File: config.mk
export PLATFORM = asap7
export DESIGN_NAME = ahb_sram_bridge_wb
export DESIGN_NICKNAME = d
export VERILOG_FILES = /design/src/rtl/ahb_pkg.sv /design/src/rtl/ahb_sram_wbuf.sv /design/src/rtl/ahb_sram_bridge_wb.sv
export SDC_FILE = /design/constraint.sdc
export NUM_CORES = 1
export LEC_CHECK = 0
export BUFFER_PORTS_ARGS = -buffer_cell BUFx4_ASAP7_75t_R
export CORE_MARGIN = 2.5
export CORE_UTILIZATION = 52
export CORNER = WC
export DETAILED_ROUTE_END_ITERATION = 8
export PLACE_DENSITY = 0.82
export SLEW_MARGIN = 20
export SYNTH_ARGS = -nofsm -noshare
export SYNTH_HDL_FRONTEND = slang
export SYNTH_HIERARCHICAL = 1
export SYNTH_MINIMUM_KEEP_SIZE = 0
export SYNTH_SLANG_ARGS = --single-unit
File: constraint.sdc
# times in ps, capacitances in fF
create_clock -name HCLK -period 611 [get_ports HCLK]
set_input_delay 91.65 -clock HCLK [delete_from_list [all_inputs] [get_ports HCLK]]
set_output_delay 91.65 -clock HCLK [all_outputs]
set_load 0.5 [all_outputs]
File: src/rtl/ahb_pkg.sv
// Shared AHB-Lite encodings, bridge state type and byte-lane helper for the
// AHB-to-SRAM bridge with posted write buffer.
package ahb_pkg;

    typedef enum logic [1:0] {
        HTRANS_IDLE   = 2'b00,
        HTRANS_BUSY   = 2'b01,
        HTRANS_NONSEQ = 2'b10,
        HTRANS_SEQ    = 2'b11
    } htrans_e;

    typedef enum logic [2:0] {
        HSIZE_BYTE  = 3'd0,
        HSIZE_HALF  = 3'd1,
        HSIZE_WORD  = 3'd2,
        HSIZE_DWORD = 3'd3,
        HSIZE_QWORD = 3'd4
    } hsize_e;

    typedef enum logic [2:0] {
        ST_IDLE,
        ST_RD_REQ,
        ST_RD_DATA,
        ST_ERR1,
        ST_ERR2
    } bridge_state_e;

    // Little-endian lane mask for a transfer of 2**size bytes starting at addr_lsbs.
    // Wide enough for the largest legal bus (128 bits, 16 lanes).
    function automatic logic [15:0] be_from_size(input logic [2:0] size,
                                                 input logic [3:0] addr_lsbs);
        logic [31:0] ones;
        ones = (32'd1 << (32'd1 << size)) - 32'd1;
        return 16'(ones << addr_lsbs);
    endfunction

endpackage

File: src/rtl/ahb_sram_wbuf.sv
// One-entry posted write buffer: captures a write, releases it on SRAM grant,
// and overlays its bytes onto SRAM read data for read-after-write forwarding.
module ahb_sram_wbuf
    import ahb_pkg::*;
#(
    parameter int DATA_WIDTH = 32,
    parameter int AW         = 14,
    localparam int NB        = DATA_WIDTH / 8
) (
    input  logic                  HCLK,
    input  logic                  HRESET,
    input  logic                  cap,
    input  logic [AW-1:0]         cap_addr,
    input  logic [NB-1:0]         cap_be,
    input  logic [DATA_WIDTH-1:0] cap_data,
    input  logic                  drain_gnt,
    input  logic [AW-1:0]         fwd_addr,
    input  logic [DATA_WIDTH-1:0] fwd_rdata,
    output logic                  vld,
    output logic [AW-1:0]         addr,
    output logic [NB-1:0]         be,
    output logic [DATA_WIDTH-1:0] data,
    output logic [DATA_WIDTH-1:0] fwd_data
);

    logic hit;

    // A capture in the same cycle as a grant replaces the draining entry.
    always_ff @(posedge HCLK) begin
        if (HRESET) begin
            vld <= 1'b0;
        end else if (cap) begin
            vld <= 1'b1;
        end else if (drain_gnt) begin
            vld <= 1'b0;
        end
    end

    always_ff @(posedge HCLK) begin
        if (cap) begin
            addr <= cap_addr;
            be   <= cap_be;
            data <= cap_data;
        end
    end

    assign hit = vld && (addr == fwd_addr);

    always_comb begin
        fwd_data = fwd_rdata;
        for (int i = 0; i < NB; i++) begin
            if (hit && be[i]) begin
                fwd_data[8*i +: 8] = data[8*i +: 8];
            end
        end
    end

endmodule

File: src/rtl/ahb_sram_bridge_wb.sv
// AHB-Lite slave in front of a single-port word-addressed SRAM, with a posted
// write buffer, grant-driven wait states and two-cycle ERROR responses.
module ahb_sram_bridge_wb
    import ahb_pkg::*;
#(
    parameter int ADDR_WIDTH   = 32,
    parameter int DATA_WIDTH   = 32,
    parameter int MEM_BYTES    = 65536,
    parameter int HBURST_WIDTH = 3,
    parameter int HPROT_WIDTH  = 4,
    localparam int NB          = DATA_WIDTH / 8,
    localparam int LSB         = $clog2(NB),
    localparam int AW          = $clog2(MEM_BYTES) - LSB
) (
    input  logic                    HCLK,
    input  logic                    HRESET,
    input  logic                    HSEL,
    input  logic [ADDR_WIDTH-1:0]   HADDR,
    input  logic [1:0]              HTRANS,
    input  logic                    HWRITE,
    input  logic [2:0]              HSIZE,
    input  logic [HBURST_WIDTH-1:0] HBURST,
    input  logic [HPROT_WIDTH-1:0]  HPROT,
    input  logic [DATA_WIDTH-1:0]   HWDATA,
    input  logic                    HREADY,
    output logic [DATA_WIDTH-1:0]   HRDATA,
    output logic                    HREADYOUT,
    output logic                    HRESP,
    output logic                    sram_req,
    output logic                    sram_we,
    output logic [AW-1:0]           sram_addr,
    output logic [NB-1:0]           sram_be,
    output logic [DATA_WIDTH-1:0]   sram_wdata,
    input  logic                    sram_gnt,
    input  logic [DATA_WIDTH-1:0]   sram_rdata
);

    bridge_state_e         state_q, state_d;

    logic                  accept;
    logic                  addr_err;
    logic [LSB-1:0]        size_mask;
    logic [AW-1:0]         word_addr;
    logic [NB-1:0]         be_a;

    logic                  wr_vld_p1;
    logic [AW-1:0]         addr_p1;
    logic [NB-1:0]         be_p1;
    logic [DATA_WIDTH-1:0] hrdata_q;

    logic                  rd_sel;
    logic                  drain_sel;
    logic                  drain_gnt;
    logic                  wr_stall;
    logic                  capture;

    logic                  buf_vld;
    logic [AW-1:0]         buf_addr;
    logic [NB-1:0]         buf_be;
    logic [DATA_WIDTH-1:0] buf_data;
    logic [DATA_WIDTH-1:0] fwd_data;

    logic                  unused_inputs;
    assign unused_inputs = ^{HTRANS[0], HBURST, HPROT};

    // Address phase: decode, error check and lane mask
    assign accept    = HSEL && HREADY && HTRANS[1];
    assign size_mask = LSB'((32'd1 << HSIZE) - 32'd1);
    assign addr_err  = (HADDR >= ADDR_WIDTH'(MEM_BYTES))
                    || (32'(HSIZE) > LSB)
                    || ((HADDR[LSB-1:0] & size_mask) != '0);
    assign word_addr = HADDR[LSB +: AW];
    assign be_a      = NB'(be_from_size(HSIZE, 4'(HADDR[LSB-1:0])));

    // Data phase: SRAM arbitration, wait states and capture
    assign rd_sel    = (state_q == ST_RD_REQ);
    assign drain_sel = buf_vld && !rd_sel && !HRESET;
    assign drain_gnt = drain_sel && sram_gnt;
    assign wr_stall  = wr_vld_p1 && buf_vld && !drain_gnt;
    assign capture   = wr_vld_p1 && !wr_stall;

    assign sram_req   = !HRESET && (rd_sel || buf_vld);
    assign sram_we    = drain_sel;
    assign sram_addr  = rd_sel ? addr_p1 : buf_addr;
    assign sram_be    = rd_sel ? {NB{1'b1}} : buf_be;
    assign sram_wdata = buf_data;

    assign HREADYOUT = !(rd_sel || (state_q == ST_ERR1) || wr_stall);
    assign HRESP     = (state_q == ST_ERR1) || (state_q == ST_ERR2);
    assign HRDATA    = (state_q == ST_RD_DATA) ? fwd_data : hrdata_q;

    always_comb begin
        state_d = state_q;
        case (state_q)
            ST_RD_REQ: begin
                if (sram_gnt) begin
                    state_d = ST_RD_DATA;
                end
            end
            ST_ERR1: state_d = ST_ERR2;
            default: begin
                if (!accept) begin
                    state_d = ST_IDLE;
                end else if (addr_err) begin
                    state_d = ST_ERR1;
                end else if (!HWRITE) begin
                    state_d = ST_RD_REQ;
                end else begin
                    state_d = ST_IDLE;
                end
            end
        endcase
    end

    always_ff @(posedge HCLK) begin
        if (HRESET) begin
            state_q   <= ST_IDLE;
            wr_vld_p1 <= 1'b0;
            hrdata_q  <= '0;
        end else begin
            state_q <= state_d;
            if (accept) begin
                wr_vld_p1 <= HWRITE && !addr_err;
            end else if (capture) begin
                wr_vld_p1 <= 1'b0;
            end
            if (state_q == ST_RD_DATA) begin
                hrdata_q <= fwd_data;
            end
        end
    end

    always_ff @(posedge HCLK) begin
        if (accept) begin
            addr_p1 <= word_addr;
            be_p1   <= be_a;
        end
    end

    ahb_sram_wbuf #(
        .DATA_WIDTH (DATA_WIDTH),
        .AW         (AW)
    ) u_wbuf (
        .HCLK      (HCLK),
        .HRESET    (HRESET),
        .cap       (capture),
        .cap_addr  (addr_p1),
        .cap_be    (be_p1),
        .cap_data  (HWDATA),
        .drain_gnt (drain_gnt),
        .fwd_addr  (addr_p1),
        .fwd_rdata (sram_rdata),
        .vld       (buf_vld),
        .addr      (buf_addr),
        .be        (buf_be),
        .data      (buf_data),
        .fwd_data  (fwd_data)
    );

endmodule

==> metrics.csv <==
stage,metric,value,unit
cells_and_area,multi_input_area,40.5,um^2
critical_path,crit_top_cell,OR2x2,
run_status,violations,setup timing,
placed_design,placed_cell_area,97.3,um^2
routing,drt_iter0_markers,137,
synthesis,ys_ff_latch,105,
floorplan,io_pins,200,
routing,avgRoutedWirePerCell,2.24,um
cts,cts_max_path_buffers,2,
pwr,powerDensity,3130,nW/um^2
placed_design,gp_congestion,0.600,
critical_path,crit_family,simple AND/OR/NAND/NOR gates,
pwr,total_power,322,uW
synthesis,synthFlopType,DFFHQNx1,
pwr,vdd_ir_drop_max,1.24,mV
floorplan,die_area,295,um^2
cells_and_area,fin_area,103,um^2
cells_and_area,final_layout_size_suffix_gt1_share,56.5,%
critical_path,worst_path_largest_cell_delay,89,ps
synthesis,ys_warn_count,33,
critical_path,setup.worst_path.start,addr_p1[7]$_DFFE_PP_,
global_routing,grt_remaining_overflow,0,
routing,via_per_inst,6.53,
pwr,pwr-share-clk,28.5,%
cells_and_area,antennaDiodeCount,0,
cells_and_area,utilization,71.6,%
pwr,pwr-share-comb,18.6,%
global_routing,grt_pass1_wl,3170,um
sta,fmax,1.48,GHz
synthesis,synthCells,648,
cts,clk_latency,98,ps
pwr,leakagePower,1.80,uW
pwr,seqPwrFrac,52.9,%
run,maxCapViolations,0,
critical_path,worstSetupStartpointType,register,
cells_and_area,fin_nets,968,
critical_path,reg2reg_to,hrdata_q[7]$_SDFF_PP0_,
critical_path,reg2reg_from,addr_p1[13]$_DFFE_PP_,
critical_path,crit_cells,9,
global_routing,grt_usage,8.52,%
critical_path,cp.arrival,585,ps
cts,clock_tree.root_cell,BUFx4,
sta,hold_violations,0,
floorplan,rows,44,
floorplan,dieWidth,17.2,um
sta,rsz0062_at_grt,yes,
global_routing,grt_pass1_vias,6032,
routing,ant_nets,0,
cells_and_area,mostFrequentLayoutCells,"BUFx4, AND2x2, DFFHQNx1",
synthesis,ys_seq_area_share,39.7,%
sta,slew_violations,0,
cts,cts_hold_buf,0,
critical_path,rr_worst_depth,10,
cts,clock-sinks,105,
floorplan,fp.coreArea,144,um^2
critical_path,crit_end,HRDATA[4],
critical_path,end_kind,output port,
synthesis,netlist_area,77.0,um^2
cells_and_area,fillCellCount,772,
critical_path,crit_required,519,ps
sta,setup_viol,32,
sta,worst_slew_pin_slew,225,ps
sta,relSlewSlack,29.6,%
hold_path,hold_path_class,in -> reg,
synthesis,synth_cell_types,28,
placed_design,dp_hpwl,1680,um
floorplan,fp.dieH,17.2,um
cells_and_area,syn2layout_area_growth,33.6,%
cts,clk_pin_slew,44,ps
critical_path,cp_num_buf_inv,2,
critical_path,cpMaxStageDelayCell,DFFHQNx1,
sta,layout_setup_ws,-65.3,ps
critical_path,path_cells,INVx2 > NOR2x1 > OR5x1 > OR2x2 > OR3x2 > AO21x2 > AND2x2 > OR2x2 > BUFx6f,
cells_and_area,final_common_cell,BUFx4,
critical_path,criticalPathCategory,reg -> out,
cts,numCtsBuffers,9,
placed_design,numPortBuffers,191,
routing,drtPass1Iterations,4,
synthesis,synthArstFlopShare,0,%
cts,htree_levels,3,
critical_path,worst-path-max-fanout,8,
pwr,sw_frac_of_total,23.0,%
run_status,status,"complete, but fails checks",
sta,layout_min_cycle_time,676,ps
sta,skew,7.14,ps
pwr,p_int,246,uW
routing,route.vias.total,6175,
sta,post-route-period-util,111,%
placed_design,dp_slack,23.7,ps
synthesis,synthesis.nets,762,
sta,setup-tns-final,-1972,ps
cells_and_area,regArea,30.6,um^2
cts,cts_tree,done,
pwr,p_switching,74.2,uW
routing,routed_wl,2120,um
synthesis,avgSynthCellArea,0.119,um^2
critical_path,rrSetupSlack,92,ps
floorplan,initial_core_util,53.6,%
global_routing,grt_max_degree,65,
routing,drc,0,
-- metrics by stage --
step / cells / hold slack, ps
floorplan: 648 / 74.0
global placement: 902 / 76.3
detailed placement: 902 / 77.8
CTS: 933 / 16.0
global route: 946 / 12.4
finish: 946 / 18.3
-- metal layers --
metal / track usage [%] / share of wire [%] / routed length [um] / vias to the layer above
M6: 0 / 0 / 0 / 0
M4: 5.70 / 14 / 291 / 135
M2: 15.5 / 33 / 709 / 3169
M3: 15.7 / 43 / 923 / 374
M5: 5.11 / 9.3 / 197 / 4
M1: - / - / - / 2493
M7: 0 / 0 / 0 / -
-- synth_stat cells (2+ instances only) --
cell | n | share of area [%]
INVx1 | 80 | 4.5
OA211x2 | 2 | 0.30
DFFHQNx1 | 105 | 40
OAI21x1 | 3 | 0.45
AOI211x1 | 2 | 0.45
BUFx2 | 21 | 2.0
OR4x1 | 9 | 1.2
OR2x2 | 37 | 4.2
NOR2x1 | 36 | 4.1
AO21x1 | 81 | 9.2
NAND2x1 | 3 | 0.34
XNOR2x1 | 3 | 0.68
AND3x1 | 43 | 4.9
AND2x2 | 114 | 13
XOR2x2 | 7 | 1.5
NAND3x1 | 2 | 0.42
OA21x2 | 38 | 5.0
OR3x2 | 4 | 0.53
OR3x1 | 7 | 0.79
BUFx3 | 11 | 1.2
AO21x2 | 32 | 4.2
AND4x1 | 2 | 0.26
-- worst min-delay path by stage --
| stage | from | endpoint | slack (ps) | cells past startpoint |
|---|---|---|---|---|
| finish | HRESET | state_q[0]$_SDFFE_PP0P_ | 18 | 2 |
| detailed placement | be_p1[0]$_SDFFCE_PP0P_ | be_p1[0]$_SDFFCE_PP0P_ | 78 | 1 |
| CTS | HRESET | state_q[0]$_SDFFE_PP0P_ | 16 | 2 |
| floorplan | be_p1[0]$_SDFFCE_PP0P_ | be_p1[0]$_SDFFCE_PP0P_ | 74 | 1 |
| global route | HRESET | u_wbuf/vld$_SDFFE_PP0P_ | 12 | 2 |
| global placement | be_p1[0]$_SDFFCE_PP0P_ | be_p1[0]$_SDFFCE_PP0P_ | 76 | 1 |
-- timing repair --
action / in CTS / in global routing
setup buffers: 16 / 11
setup endpoints to repair: 32 / 33
pin swaps: 38 / 37
resized for setup: 70 / 1
-- power groups by stage --
stage | Combinational [uW] | Clock [uW] | Sequential [uW]
global placement | 54.4 | 0 | 177
global route | 62.7 | 97.2 | 171
CTS | 58.6 | 92.3 | 170
detailed placement | 55.1 | 0 | 177
finish | 60.1 | 91.9 | 170
floorplan | 31.7 | 0 | 177
-- sequential cells by signal, summed over array words and instances (netlist names) --
register / cells
hrdata_q: 32
wr_vld_p1: 1
u_wbuf/data: 32
u_wbuf/vld: 1
state_q: 3
addr_p1: 14
u_wbuf/addr: 14
be_p1: 4
u_wbuf/be: 4
-- area by class of cell --
cell class	instances	share of cell area, %
inverter	80	3.50
sequential	105	29.8
clock buffer	14	1.69
clock inverter	1	0.0709
tap	88	2.49
multi-input combinational	431	39.3
timing repair buffer	227	23.2
-- kinds of logic after synthesis --
group,after synthesis,synth area share (%)
simple gates,258,29.8
compound gates,163,20.5
buf+inv,112,7.78
flops,105,39.7
xor+xnor,10,2.14
-- worst reg2reg max path: cells and delay by family (launching register included) --
family / cells / stage delay, ps
buffers and inverters: 3 / 81
AND/OR/NAND/NOR: 4 / 226
AO/OA/AOI/OAI: 2 / 55
XOR/XNOR: 1 / 55
flip-flops: 1 / 82
(Power assumes the default switching activity.)
